$ cat src/rtl/oam_dma_engine.sv
// oam_dma_engine
//   Copies P_XFER_LEN bytes from page {SRC,8'h00} to the OAM window at
//   P_OAM_BASE_ADDR. A transfer starts when the CPU writes the source page
//   to the IO register at P_DMA_REG_ADDR. Each byte takes three cycles:
//   READ (read strobe), WAIT (read data captured at end of cycle), and
//   WRITE (write strobe).
//
// Ports
//   I_CLK, I_RESET_L        clock (rising edge), async active-low reset
//   I_IOREG_ADDR/DATA       IO register bus address / write data
//   I_IOREG_WE_L/RE_L       IO register write / read strobes (active-low)
//   O_IOREG_DATA            IO register read data (SRC when FF46 is read)
//   O_RDMA_ADDR/RE_L        DMA read port address / strobe (active-low)
//   I_RDMA_DATA             DMA read data, valid the cycle after READ
//   O_WDMA_ADDR/DATA/WE_L   DMA write port address / data / strobe
//   O_DMA_ACTIVE            high while a transfer runs (CPU bus lockout)
//   O_DMA_DONE              one-cycle pulse in the first IDLE cycle after
//                           the last byte is written
//   O_DBG_STATE             current FSM state, for observation only
//
// Handshake: there is no back-pressure. A strobe is asserted for exactly the
// one cycle the FSM sits in READ or WRITE; the read port must return data in
// the following cycle.
module oam_dma_engine #(
  parameter logic [15:0] P_DMA_REG_ADDR  = 16'hFF46,
  parameter logic [15:0] P_OAM_BASE_ADDR = 16'hFE00,
  parameter logic [7:0]  P_XFER_LEN      = 8'd160
) (
  input  logic        I_CLK,
  input  logic        I_RESET_L,
  input  logic [15:0] I_IOREG_ADDR,
  input  logic [7:0]  I_IOREG_DATA,
  input  logic        I_IOREG_WE_L,
  input  logic        I_IOREG_RE_L,
  output logic [7:0]  O_IOREG_DATA,
  output logic [15:0] O_RDMA_ADDR,
  input  logic [7:0]  I_RDMA_DATA,
  output logic        O_RDMA_RE_L,
  output logic [15:0] O_WDMA_ADDR,
  output logic [7:0]  O_WDMA_DATA,
  output logic        O_WDMA_WE_L,
  output logic        O_DMA_ACTIVE,
  output logic        O_DMA_DONE,
  output logic [1:0]  O_DBG_STATE
);

  typedef enum logic [1:0] {
    S_IDLE  = 2'd0,
    S_READ  = 2'd1,
    S_WAIT  = 2'd2,
    S_WRITE = 2'd3
  } state_t;

  state_t      state, state_next;
  logic [7:0]  src, src_next;
  logic [7:0]  idx, idx_next;
  logic [7:0]  byte_buf, buf_next;
  logic [15:0] rd_addr, rd_addr_next;
  logic [15:0] wr_addr, wr_addr_next;
  logic [7:0]  wr_data, wr_data_next;
  logic        done, done_next;
  logic        trigger;
  logic        last_byte;

  // A write to the DMA register starts (or restarts) a transfer; a
  // simultaneous read strobe is irrelevant here.
  assign trigger   = !I_IOREG_WE_L && (I_IOREG_ADDR == P_DMA_REG_ADDR);
  assign last_byte = (idx == P_XFER_LEN - 8'd1);

  always_ff @(posedge I_CLK or negedge I_RESET_L) begin
    if (!I_RESET_L) begin
      state    <= S_IDLE;
      src      <= 8'h00;
      idx      <= 8'h00;
      byte_buf <= 8'h00;
      rd_addr  <= 16'h0000;
      wr_addr  <= 16'h0000;
      wr_data  <= 8'h00;
      done     <= 1'b0;
    end else begin
      state    <= state_next;
      src      <= src_next;
      idx      <= idx_next;
      byte_buf <= buf_next;
      rd_addr  <= rd_addr_next;
      wr_addr  <= wr_addr_next;
      wr_data  <= wr_data_next;
      done     <= done_next;
    end
  end

  always_comb begin
    state_next   = state;
    src_next     = src;
    idx_next     = idx;
    buf_next     = byte_buf;
    rd_addr_next = rd_addr;
    wr_addr_next = wr_addr;
    wr_data_next = wr_data;
    done_next    = 1'b0;

    case (state)
      S_IDLE:  state_next = S_IDLE;
      S_READ:  state_next = S_WAIT;
      S_WAIT: begin
        state_next = S_WRITE;
        buf_next   = I_RDMA_DATA;
      end
      S_WRITE: begin
        if (last_byte) begin
          state_next = S_IDLE;
          done_next  = 1'b1;
        end else begin
          state_next = S_READ;
          idx_next   = idx + 8'd1;
        end
      end
      default: state_next = S_IDLE;
    endcase

    // Restart overrides everything, including the completion pulse of a
    // transfer whose final write is happening this cycle.
    if (trigger) begin
      src_next   = I_IOREG_DATA;
      idx_next   = 8'h00;
      state_next = S_READ;
      done_next  = 1'b0;
    end

    // Port addresses/data are loaded on entry to READ/WRITE so the outputs
    // come straight from registers and hold their value in other states.
    if (state_next == S_READ) begin
      rd_addr_next = {src_next, 8'h00} + {8'h00, idx_next};
    end
    if (state_next == S_WRITE) begin
      wr_addr_next = P_OAM_BASE_ADDR + {8'h00, idx_next};
      wr_data_next = buf_next;
    end
  end

  assign O_RDMA_RE_L  = (state != S_READ);
  assign O_WDMA_WE_L  = (state != S_WRITE);
  assign O_RDMA_ADDR  = rd_addr;
  assign O_WDMA_ADDR  = wr_addr;
  assign O_WDMA_DATA  = wr_data;
  assign O_DMA_ACTIVE = (state != S_IDLE);
  assign O_DMA_DONE   = done;
  assign O_DBG_STATE  = state;

  assign O_IOREG_DATA = (!I_IOREG_RE_L && I_IOREG_WE_L &&
                         (I_IOREG_ADDR == P_DMA_REG_ADDR)) ? src : 8'h00;

endmodule
$ cat config.mk
export PLATFORM = ihp-sg13g2
export DESIGN_NAME = oam_dma_engine
export DESIGN_NICKNAME = d
export VERILOG_FILES = /design/src/rtl/oam_dma_engine.sv
export SDC_FILE = /design/constraint.sdc
export NUM_CORES = 1
export LEC_CHECK = 0
export BUFFER_PORTS_ARGS = -buffer_cell sg13g2_buf_2
export CORE_MARGIN = 25
export CORE_UTILIZATION = 45
export DETAILED_ROUTE_END_ITERATION = 16
export GPL_TIMING_DRIVEN = 0
export HOLD_SLACK_MARGIN = 0.03
export MAX_ROUTING_LAYER = Metal4
export PLACE_DENSITY = 0.77
export SYNTH_ARGS = -nofsm -noshare
export SYNTH_HDL_FRONTEND = slang
export SYNTH_SLANG_ARGS = --single-unit
$ cat constraint.sdc
create_clock -name I_CLK -period 1.1 [get_ports I_CLK]
set_input_delay 0.165 -clock I_CLK [delete_from_list [all_inputs] [get_ports I_CLK]]
set_output_delay 0.165 -clock I_CLK [all_outputs]
set_load 0.01 [all_outputs]
* After elaboration in Yosys (flattened, before gate mapping)
Cells that the tools add are included.
** Cells by class
- Mux-type cells :: 12
- Reduce and logical (&&, ||, !) cells :: 7
- Equal/unequal tests :: 9
- Add/subtract/negate cells :: 3
** Operator list (number)
- 8-bit two-way mux :: 6
- 16-bit by 8-bit adder with 16-bit output :: 1
- 16-bit equality test (second input constant) :: 1
- 10-bit by 9-bit adder with 11-bit output (first input constant) :: 1
- 8-bit by 1-bit adder with 8-bit output (second input constant) :: 1
- 8-bit equality test (second input constant) :: 1
- 2-bit one-hot mux with 4 select lines :: 1
- 2-bit equality test (second input constant) :: 3
- 2-bit by 1-bit equality test with 1-bit output (second input constant) :: 2
- 1-bit two-way mux :: 4
- 1-bit logical AND :: 3
- 1-bit zero test :: 2
- 2-bit zero test :: 1
- 2-bit two-way mux :: 1
- 2-bit by 1-bit != test with 1-bit output (second input constant) :: 1
- 2-bit != test (second input constant) :: 1
- 2-bit nonzero test :: 1
** Storage, ports and cells
- Input port bits :: 36
- Bits in registers :: 67
- Output and inout port bits :: 54
- Logic and storage cells :: 39

* Longest topological paths before layout
Gate-level depths: netlist of the first run.
- Word-level depth :: 5
- Depth in mapped cells :: 7
- Depth with buffers taken out :: 5

* Worst setup path before layout of the first run
No wires, ideal clock.
- Path kind :: reg-to-reg
- Start point :: register idx[5]
- End point :: register rd_addr[13] (netlist: O_RDMA_ADDR[13])
- Period minus slack after synthesis :: 1.194 ns
- Arrival time :: 1.072 ns
- Path slack :: -0.094 ns
- Cell stages (with the launch flop) :: 8
- Path buffers :: 2
- Library setup time :: 0.122 ns
- Required time :: 0.978 ns
- Cells stage by stage :: dfrbpq_1 -> nor2_1 -> and4_1 -> a21o_1 -> buf_2 -> buf_2 -> mux2_1 -> mux2_1
** On the way
- Longest elaborated chain between the ends :: 5
- Elaborated cells on any way between the ends :: 10
- Those cells by class :: add/sub (2); eq/ne (2); mux (6)
** Ends and longest elaborated chain
- start: declaration :: RTL line 56 : logic [7:0] idx, idx_next;
- start signal: assignment :: RTL line 83 : idx <= idx_next;
- 8-bit by 1-bit adder with 8-bit output / 8-bit equality test (equally long branches) :: RTL line 115, 68
- 8-bit two-way mux / 1-bit two-way mux (equally long branches) :: RTL line 110 : if (last_byte) begin
- 8-bit two-way mux / 2-bit one-hot mux with 4 select lines (equally long branches) :: RTL line 102 : case (state)
- 8-bit two-way mux / 2-bit two-way mux (equally long branches) :: RTL line 123 : if (trigger) begin
- 16-bit by 8-bit adder with 16-bit output / 2-bit by 1-bit equality test with 1-bit output (equally long branches) :: RTL line 133, 132
- end signal: assignment :: RTL line 85 : rd_addr <= rd_addr_next;
- end: declaration :: RTL line 58 : logic [15:0] rd_addr, rd_addr_next;
Parallel ways exist; a longest one is shown, timed or not.
A chain may end at the register's enable or synchronous reset.

* Worst setup path in the final report of the first run
- Start point :: input I_IOREG_ADDR[4]
- End point :: output O_IOREG_DATA[4]
** On the way
- Longest elaborated chain between the ends :: 3
** Ends and longest elaborated chain
- start: declaration :: RTL line 31 : input logic [15:0] I_IOREG_ADDR,
- 16-bit equality test :: RTL line 151 : (I_IOREG_ADDR == P_DMA_REG_ADDR)) ? src : 8'h00;
- 1-bit logical AND :: RTL line 150 : assign O_IOREG_DATA = (!I_IOREG_RE_L && I_IOREG_WE_L &&
- 8-bit two-way mux :: RTL line 151
- end: declaration :: RTL line 35 : output logic [7:0] O_IOREG_DATA,
No other way between the ends.

==> metrics, run 1 <==
post-synth cell types 27; GR Overflow Total 0; Final Max Slew Viols 0; placed cell areas 5290 sq um; final WL 10.0 mm; Tapcells 0; Final Cycle Share 103%; Worst Path Arrival 970 ps; # rows 25; Syn-to-layout area delta 34.0%; final hold viol count 0; RSZ-0062 raised after global routing yes; total track usage 8.45%; Worst Setup Slack, final -37.7 ps; IO Pins 90; Clock Tree Buf Depth 2; initial antenna violation count 0; Core Area 9210 sq um; vias per cell 5.59; commonest non-fill, non-tap cell in the layout buf_2; CP Class in2out; Leak 254 nW; Num CTS Buffers 9; first-pass GRT wire length 14.3 mm; Worst R2R Setup Slack 20 ps; Max Clock Freq 879 MHz; Worst setup EP type primary output; synth warn 1; DPL Wire Length 7.71 mm; Placer Congestion 0.683; clock sinks 52; Yosys reg bits 52; Syn Nets 239; maximum vdd drop 18.6 mV; sequential area share after synthesis 59.0%; final setup fails 8; initial DRC count 111; final net count 378; 1st-pass router iterations 4; required time worst endpoint 940 ps; max cap viols 0; IO Port Bufs 88; worst slew pin tran 304 ps; Final Instance Area 5790 sq um; status finished, violations left; Cell Pwr Density 1090 nW/um^2; Die ar. 21900 sq um; layout cell share with drive strength beyond 1 39.2%; worst hold slack 123 ps; CTS tree done; crit start category primary input; die height 148 um; Starting Density 46.9%; htree depth 3; mean post-synth cell area 21.3 sq um; post-route ant nets 0; Post-Syn Instances 203; post-synthesis cell area 4320 sq um; min Tclk post-route 1140 ps; final core utilization 62.8%; most frequent cells in the layout 91 x buf_2, 42 x dfrbpq_1, 41 x buf_1; vias in the first global route 2000; WL/cell 29.2 um; Residual DRC 0; max-fanout violation count 0; clk_skew 4.61 ps; max_slew headroom 87.9%; largest net degree at the start of global routing 9; hold crit path type in2reg; Antenna diodes 0; Worst-Skew Late Latency 230 ps; CTS clk-pin slew, worst paths 50 ps; failing checks negative setup slack; critical path peak fanout 8; clock root buffer buf_4; via count 1924; die width 148 um
==> worst paths after layout <==
| kind | start | endpoint | cells past startpoint |
|---|---|---|---|
| min in group asynchronous | I_RESET_L | O_WDMA_DATA[2] | 3 |
| worst max register to register | O_DBG_STATE[0] | O_RDMA_ADDR[3] | 6 |
| max in group asynchronous | I_RESET_L | O_WDMA_ADDR[3] | 4 |
| worst min-delay path | I_RDMA_DATA[6] | O_WDMA_DATA[6] | 2 |
| worst max-delay path | I_IOREG_ADDR[4] | O_IOREG_DATA[4] | 8 |
| worst min register to register | O_WDMA_ADDR[5] | O_WDMA_ADDR[5] | 2 |
==> sequential cells by signal, indices dropped and copies added (netlist names) <==
name	flops
O_DMA_DONE	1
O_RDMA_ADDR	16
O_WDMA_DATA	8
idx	8
O_WDMA_ADDR	9
src	8
O_DBG_STATE	2
==> routing by layer <==
layer / GRT usage (%) / vias up / part of all wire, % / routed length [um]
Metal5: - / - / 0 / 0
Metal4: 0 / 0 / 1.4 / 141
Metal3: 10.1 / 28 / 46 / 4620
Metal2: 14.8 / 872 / 53 / 5280
Metal1: - / 1024 / - / -
==> logic make-up (layout without fill, tap and decap cells) <==
family	Yosys count	after routing	share of synthesized area, %
AO/OA/AOI/OAI	24	24	5.25
XOR/XNOR	5	5	1.68
buffers and inverters	19	160	3.70
flip-flops	52	52	59.0
multiplexers	39	39	16.4
other	1	1	0.168
AND/OR/NAND/NOR	63	63	13.8
==> synthesized netlist by cell type (all sizes together) <==
master	n	area, sq um
nand3	4	36.3
dfrbpq	52	2550
and2	15	136
nand2b	3	27.2
nor2b	2	18.1
a22oi	3	32.5
a21o	1	12.7
mux2	39	708
o21ai	7	63.5
buf	16	143
or2	3	27.2
tielo	1	7.26
nor2	16	120
xor2	2	29.0
nor4	2	43.5
nand2	6	43.5
xnor2	3	43.5
a21oi	13	118
and3	1	12.7
or4	1	14.5
inv	3	16.3
nor3	2	18.1
and4	3	43.5
nand4	5	54.4
==> stage by stage <==
step | power, mW | cells | setup slack [ps] | setup TNS, ps
2_1_floorplan | 4.60 | 203 | -29.5 | -507
3_3_place_gp | 5.25 | 291 | -270 | -8130
3_5_place_dp | 5.30 | 306 | -448 | -15530
4_1_cts | 6.19 | 330 | -42.3 | -291
5_1_grt | 6.63 | 344 | -76.2 | -732
6_report | 6.28 | 344 | -37.7 | -246
==> repair_timing <==
item	4_1_cts	5_1_grt
hold buffers	0	0
endpoints found under the setup margin	42	46
resized for setup	22	13
pin swaps	8	8
setup buffers	12	15
==> report_power, final <==
part           total [mW]  internal (mW)  switching (mW)
logic                1.99           1.11           0.885
registers            3.58           3.36           0.217
clock network       0.706          0.312           0.394
==> worst max-delay path: stages <==
cell and delay (ps):
buf_2 60, nor2_1 80, nand4_1 120, buf_2 110
nor4_2 130, buf_8 130, and2_1 90, buf_2 80
==> area by class of cell <==
class / count / area [sq um]
clock buffer: 9 / 131
buffer: 14 / 183
tie: 1 / 7.26
fill: 470 / 3420
multi-input combinational: 131 / 1620
clock inverter: 4 / 21.8
timing repair buffer: 130 / 1240
sequential: 52 / 2570
inverter: 3 / 18.1
Note: power is estimated with default switching activity, not from simulation.
==> run 2, diff against run 1 <==
--- a/config.mk
+++ b/config.mk
@@ -10,9 +10,10 @@
 export CORE_UTILIZATION = 45
 export DETAILED_ROUTE_END_ITERATION = 16
 export GPL_TIMING_DRIVEN = 0
-export HOLD_SLACK_MARGIN = 0.03
+export HOLD_SLACK_MARGIN = 0.06
 export MAX_ROUTING_LAYER = Metal4
 export PLACE_DENSITY = 0.77
+export SETUP_SLACK_MARGIN = 0.1
 export SYNTH_ARGS = -nofsm -noshare
 export SYNTH_HDL_FRONTEND = slang
 export SYNTH_SLANG_ARGS = --single-unit
==> metrics, run 2 (synthesized netlist as in run 1, its figures left out) <==
buffer and inverter count on the worst path 3 (-1); number of flip-flops in the largest register 16 (unchanged); htree depth 3 (unchanged); worst slew pin tran 237 ps (-66.8 ps); crit start category register; die width 148 um (unchanged); max_slew headroom 90.6% (+2.7 points); layout cell share with drive strength beyond 1 46.2% (+7.0 points); clock root buffer buf_4; Worst-Skew Late Latency 230 ps (about the same); Total Power 7.10 mW (+13%); max cap viols 0 (unchanged); vias in the first global route 2102 (+5.1%); cell count along the critical path 8 (unchanged); Final Max Slew Viols 0 (unchanged); Num CTS Buffers 9 (unchanged); DPL Wire Length 7.76 mm (+0.63%); most frequent cells in the layout 97 x buf_2, 45 x buf_1, 42 x dfrbpq_1; worst path cell trace nor2_2 -> and4_1 -> a21o_1 -> buf_8 -> buf_16 -> buf_16 -> mux2_1 -> mux2_1; Die ar. 21900 sq um (unchanged); commonest non-fill, non-tap cell in the layout buf_2; failing checks negative setup slack; IO Port Bufs 88 (unchanged); reg2reg path depth 8 (+2); Final Cycle Share 105% (+1.9 points); Crit path largest cell delay 190 ps (+60 ps); Worst R2R Setup Slack -60 ps (-80 ps); placed cell areas 5290 sq um (about the same); WHS Endpoint O_WDMA_DATA[7]; critical path's slowest cell dfrbpq_2; delay-heaviest family, CP multiplexers; Residual DRC 0 (unchanged); Worst setup EP type register; DRT Metal2 WL 6.26 mm (+19%); WL/cell 30.8 um (+5.5%); Leak 228 nW (-10%); Worst R2R Start idx[5]; RSZ-0062 raised after global routing yes; 1st-pass router iterations 4 (unchanged); Metal4 WL 388 um (+180%); Top Metal Used Metal4; Cell Pwr Density 1080 nW/um^2 (-0.28%); hold crit path type in2reg; Cells on Worst Hold Path 2 (unchanged); Max Clock Freq 863 MHz (-1.8%); max-fanout violation count 0 (unchanged); HP Start I_RDMA_DATA[7]; IO Pins 90 (unchanged); # rows 25 (unchanged); post-route ant nets 0 (unchanged); CTS clk-pin slew, worst paths 50 ps (about the same); maximum vdd drop 12.8 mV (-31%); largest net degree at the start of global routing 9 (unchanged); via count 2069 (+7.5%); critical path peak fanout 5 (-3); Syn-to-layout area delta 52.0%; CTS tree done; total track usage 9.11% (+0.66 points); initial antenna violation count 0 (unchanged); Worst R2R End O_RDMA_ADDR[14]; Placer Congestion 0.699 (+2.3%); final core utilization 71.3% (+8.4 points); required time worst endpoint 1220 ps (+280 ps); Tapcells 0 (unchanged); Worst Path Arrival 1280 ps (+310 ps); Final Instance Area 6560 sq um (+13%); first-pass GRT wire length 15.5 mm (+8.1%); min Tclk post-route 1160 ps (+21.3 ps); Antenna diodes 0 (unchanged); vias per cell 5.62 (+0.52%); final WL 11.3 mm (+13%); clock sinks 52 (unchanged); final net count 402 (+6.3%); status finished, violations left; initial DRC count 166 (+50%); clk_skew 3.99 ps (-0.615 ps); die height 148 um (unchanged); Starting Density 46.9% (unchanged); final setup fails 20 (+12); final hold viol count 0 (unchanged); Setup WS pre-CTS -438 ps (+9.43 ps); CP Class reg2reg; GR Overflow Total 0 (unchanged); Clock Tree Buf Depth 2 (unchanged); Core Area 9210 sq um (unchanged); Worst Setup Slack, final -59.0 ps (-21.3 ps); Metal3 routed WL 4.68 mm (+1.3%); Crit. Startpoint idx[5]
==> run 2: changes by cell type in the layout (fill, tap and decap cells not counted), moves of 2 or more <==
| cell | previous run | this run |
|---|---|---|
| nand2_1 | 6 | 3 |
| nand2_2 | 0 | 3 |
| nor3_2 | 0 | 2 |
| nor2_1 | 14 | 7 |
| nor3_1 | 2 | 0 |
| a21oi_2 | 1 | 7 |
| buf_2 | 91 | 97 |
| buf_1 | 41 | 45 |
| a21oi_1 | 12 | 6 |
| nor2_2 | 2 | 9 |
| buf_16 | 1 | 14 |
==> run 2: layout make-up <==
type,count,area (sq um)
Buffer,16,325
Clock buffer,9,131
Clock inverter,4,21.8
Fill cell,400,2650
Inverter,3,21.8
Multi-Input combinational cell,131,1700
Sequential cell,52,2570
Tie cell,1,7.26
Timing Repair Buffer,152,1790
==> run 2: layer usage <==
metal | GRT usage, % | vias to the layer above
Metal5 | - | -
Metal2 | 17.1 | 938
Metal4 | 0.0842 | 0
Metal3 | 9.87 | 60
Metal1 | - | 1071
==> run 2: worst max path at each step <==
stage | to | slack, ps
global placement | O_IOREG_DATA[2] | -220
detailed placement | O_WDMA_DATA[3] | -440
finish | O_RDMA_ADDR[14] | -60
CTS | O_IOREG_DATA[7] | -40
global route | O_IOREG_DATA[6] | -120
floorplan | O_WDMA_ADDR[7] | -20
==> run 2: what timing repair did <==
item / 4_1_cts / 5_1_grt
pin swaps: 16 / 16
endpoints found under the setup margin: 51 / 60
resized for setup: 55 / 37
hold buffers: 0 / 0
setup buffers: 32 / 17
==> run 2: report_power, final <==
| group | switching (mW) | total, mW | internal (mW) |
|---|---|---|---|
| combinational | 1.11 | 2.81 | 1.69 |
| sequential | 0.224 | 3.59 | 3.36 |
| clock | 0.399 | 0.711 | 0.313 |
==> run 2: through the flow <==
step	std cells	hold slack, ps	setup TNS (ps)
floorplan	203	262	-418
finish	368	126	-701
CTS	351	114	-361
global placement	291	274	-6920
detailed placement	306	282	-13720
global route	368	106	-2210
==> run 3, diff against run 2 <==
--- a/config.mk
+++ b/config.mk
@@ -12,7 +12,7 @@
 export GPL_TIMING_DRIVEN = 0
 export HOLD_SLACK_MARGIN = 0.06
 export MAX_ROUTING_LAYER = Metal4
-export PLACE_DENSITY = 0.77
+export PLACE_DENSITY = 0.74
 export SETUP_SLACK_MARGIN = 0.1
 export SYNTH_ARGS = -nofsm -noshare
 export SYNTH_HDL_FRONTEND = slang
==> metrics, run 3 (synthesized netlist as in run 1, its figures left out) <==
status finished, violations left; failing checks negative setup slack; post-route ant nets 0 (unchanged); most frequent cells in the layout 99 x buf_2, 43 x dfrbpq_1, 39 x mux2_1; worst slew pin tran 232 ps (-4.95 ps); maximum vdd drop 6.70 mV (-48%); Final Max Slew Viols 0 (unchanged); Internal 5.21 mW (-2.9%); 1st-pass router iterations 4 (unchanged); Worst-Skew Late Latency 230 ps (about the same); final hold viol count 0 (unchanged); largest net degree at the start of global routing 9 (unchanged); worst path cell trace nor2_2 -> and4_1 -> a21o_1 -> buf_8 -> buf_16 -> buf_16 -> mux2_1 -> mux2_1; Clock Power Share 10.2% (+0.2 points); final WL 10.3 mm (-8.8%); hold crit path type in2reg; Leak 233 nW (+1.8%); initial antenna violation count 0 (unchanged); Antenna diodes 0 (unchanged); total track usage 8.62% (-0.48 points); crit start category register; initial DRC count 145 (-13%); Worst R2R Setup Slack -40 ps (+20 ps); critical path's slowest cell dfrbpq_2; switching share of total power 24.2% (-0.24 points); number of flip-flops in the largest register 16 (unchanged); vias per cell 5.48 (-2.5%); Cells on Worst Hold Path 2 (unchanged); Worst R2R Start idx[5]; Core Area 9210 sq um (unchanged); max cap viols 0 (unchanged); final net count 397 (-1.2%); max-fanout violation count 0 (unchanged); reg2reg path depth 8 (unchanged); Worst R2R End O_RDMA_ADDR[14]; die width 148 um (unchanged); Num CTS Buffers 9 (unchanged); layout cell share with drive strength beyond 1 47.7% (+1.5 points); Final Cycle Share 104% (-1.9 points); Clock Tree Buf Depth 2 (unchanged); CP Class reg2reg; Syn-to-layout area delta 50.1%; clock sinks 52 (unchanged); min Tclk post-route 1140 ps (-20.4 ps); Tapcells 0 (unchanged); via count 1989 (-3.9%); TNS Setup -411 ps (+291 ps); WL/cell 28.5 um (-7.6%); CTS clk-pin slew, worst paths 50 ps (about the same); worst hold slack 126 ps (+0.118 ps); Starting Density 46.9% (unchanged); IO Port Bufs 88 (unchanged); Non-Filler Instances 363 (-1.4%); WHS Endpoint O_WDMA_DATA[5]; Worst Path Arrival 1250 ps (-30 ps); HP Start I_RDMA_DATA[5]; final setup fails 23 (+15%); dpl cells 305 (-0.33%); Max Clock Freq 878 MHz (+1.8%); Placer Congestion 0.667 (-4.6%); vias in the first global route 2120 (+0.86%); GR Overflow Total 0 (unchanged); combinational fraction of design power 37.3% (-2.2 points); clock root buffer buf_4; Worst setup EP type register; first-pass GRT wire length 15.0 mm (-3.5%); Seq pwr share 52.5% (+2.0 points); Die ar. 21900 sq um (unchanged); max_slew headroom 90.8% (+0.20 points); required time worst endpoint 1210 ps (about the same); htree depth 3 (unchanged); Cell Pwr Density 1060 nW/um^2 (-2.0%); Crit path largest cell delay 190 ps (about the same); final core utilization 70.3% (-0.93 points); IO Pins 90 (unchanged); clk_skew 4.95 ps (+0.956 ps); # rows 25 (unchanged); commonest non-fill, non-tap cell in the layout buf_2; critical path peak fanout 4 (-1); die height 148 um (unchanged); RSZ-0062 raised after global routing yes; DPL Wire Length 7.57 mm (-2.4%); CTS tree done; Residual DRC 0 (unchanged); Worst Setup Slack, final -38.6 ps (+20.4 ps); switching power 1.66 mW (-4.2%)
[run 3: worst max-delay path by stage]
stage | from | to | cells past startpoint
6_report | idx[5] | O_RDMA_ADDR[14] | 8
5_1_grt | idx[5] | O_RDMA_ADDR[14] | 8
4_1_cts | I_IOREG_ADDR[6] | O_IOREG_DATA[6] | 8
3_5_place_dp | I_IOREG_ADDR[14] | O_WDMA_DATA[4] | 8
3_3_place_gp | I_IOREG_ADDR[14] | O_IOREG_DATA[0] | 6
2_1_floorplan | I_IOREG_ADDR[14] | O_WDMA_ADDR[7] | 6
[run 3: metrics by stage]
step	area [sq um]	power [mW]	worst slack, ps
6_report	6480	6.87	-38.6
5_1_grt	6480	7.21	-90.5
4_1_cts	6110	6.68	-48.8
3_5_place_dp	5290	5.33	-432
3_3_place_gp	5190	5.26	-222
2_1_floorplan	4390	4.60	-24.9
[run 3: cell type report]
| cell class | instances | area [sq um] |
|---|---|---|
| Sequential cell | 52 | 2560 |
| Clock buffer | 9 | 131 |
| Multi-Input combinational cell | 131 | 1710 |
| Buffer | 16 | 312 |
| Clock inverter | 4 | 21.8 |
| Inverter | 3 | 18.1 |
| Tie cell | 1 | 7.26 |
| Fill cell | 396 | 2730 |
| Timing Repair Buffer | 147 | 1710 |
[run 3: power groups by stage]
| stage | sequential [mW] | clock, mW | combinational, mW |
|---|---|---|---|
| finish | 3.61 | 0.698 | 2.56 |
| global route | 3.66 | 0.782 | 2.77 |
| CTS | 3.60 | 0.714 | 2.36 |
| detailed placement | 3.65 | 0 | 1.68 |
| global placement | 3.63 | 0 | 1.63 |
| floorplan | 3.68 | 0 | 0.925 |
[run 3: critical path, delay by kind of cell (launching register included)]
| family | cells | cell delay (ps) |
|---|---|---|
| buffers and inverters | 3 | 230 |
| multiplexers | 2 | 260 |
| AND/OR/NAND/NOR | 2 | 210 |
| flip-flops | 1 | 190 |
| AO/OA/AOI/OAI | 1 | 130 |
[run 3: repair_timing]
action                     CTS  global route
setup buffers               30            15
hold buffers                 0             0
pin swaps                   24            20
resized for setup           61            32
setup endpoints to repair   51            60
[run 3: metal layers]
metal	global-route usage [%]	wire length, um	vias to the layer above
Metal1	-	-	1060
Metal2	15.3	5680	911
Metal3	10.1	4590	18
Metal4	0	58	0
Metal5	-	0	-
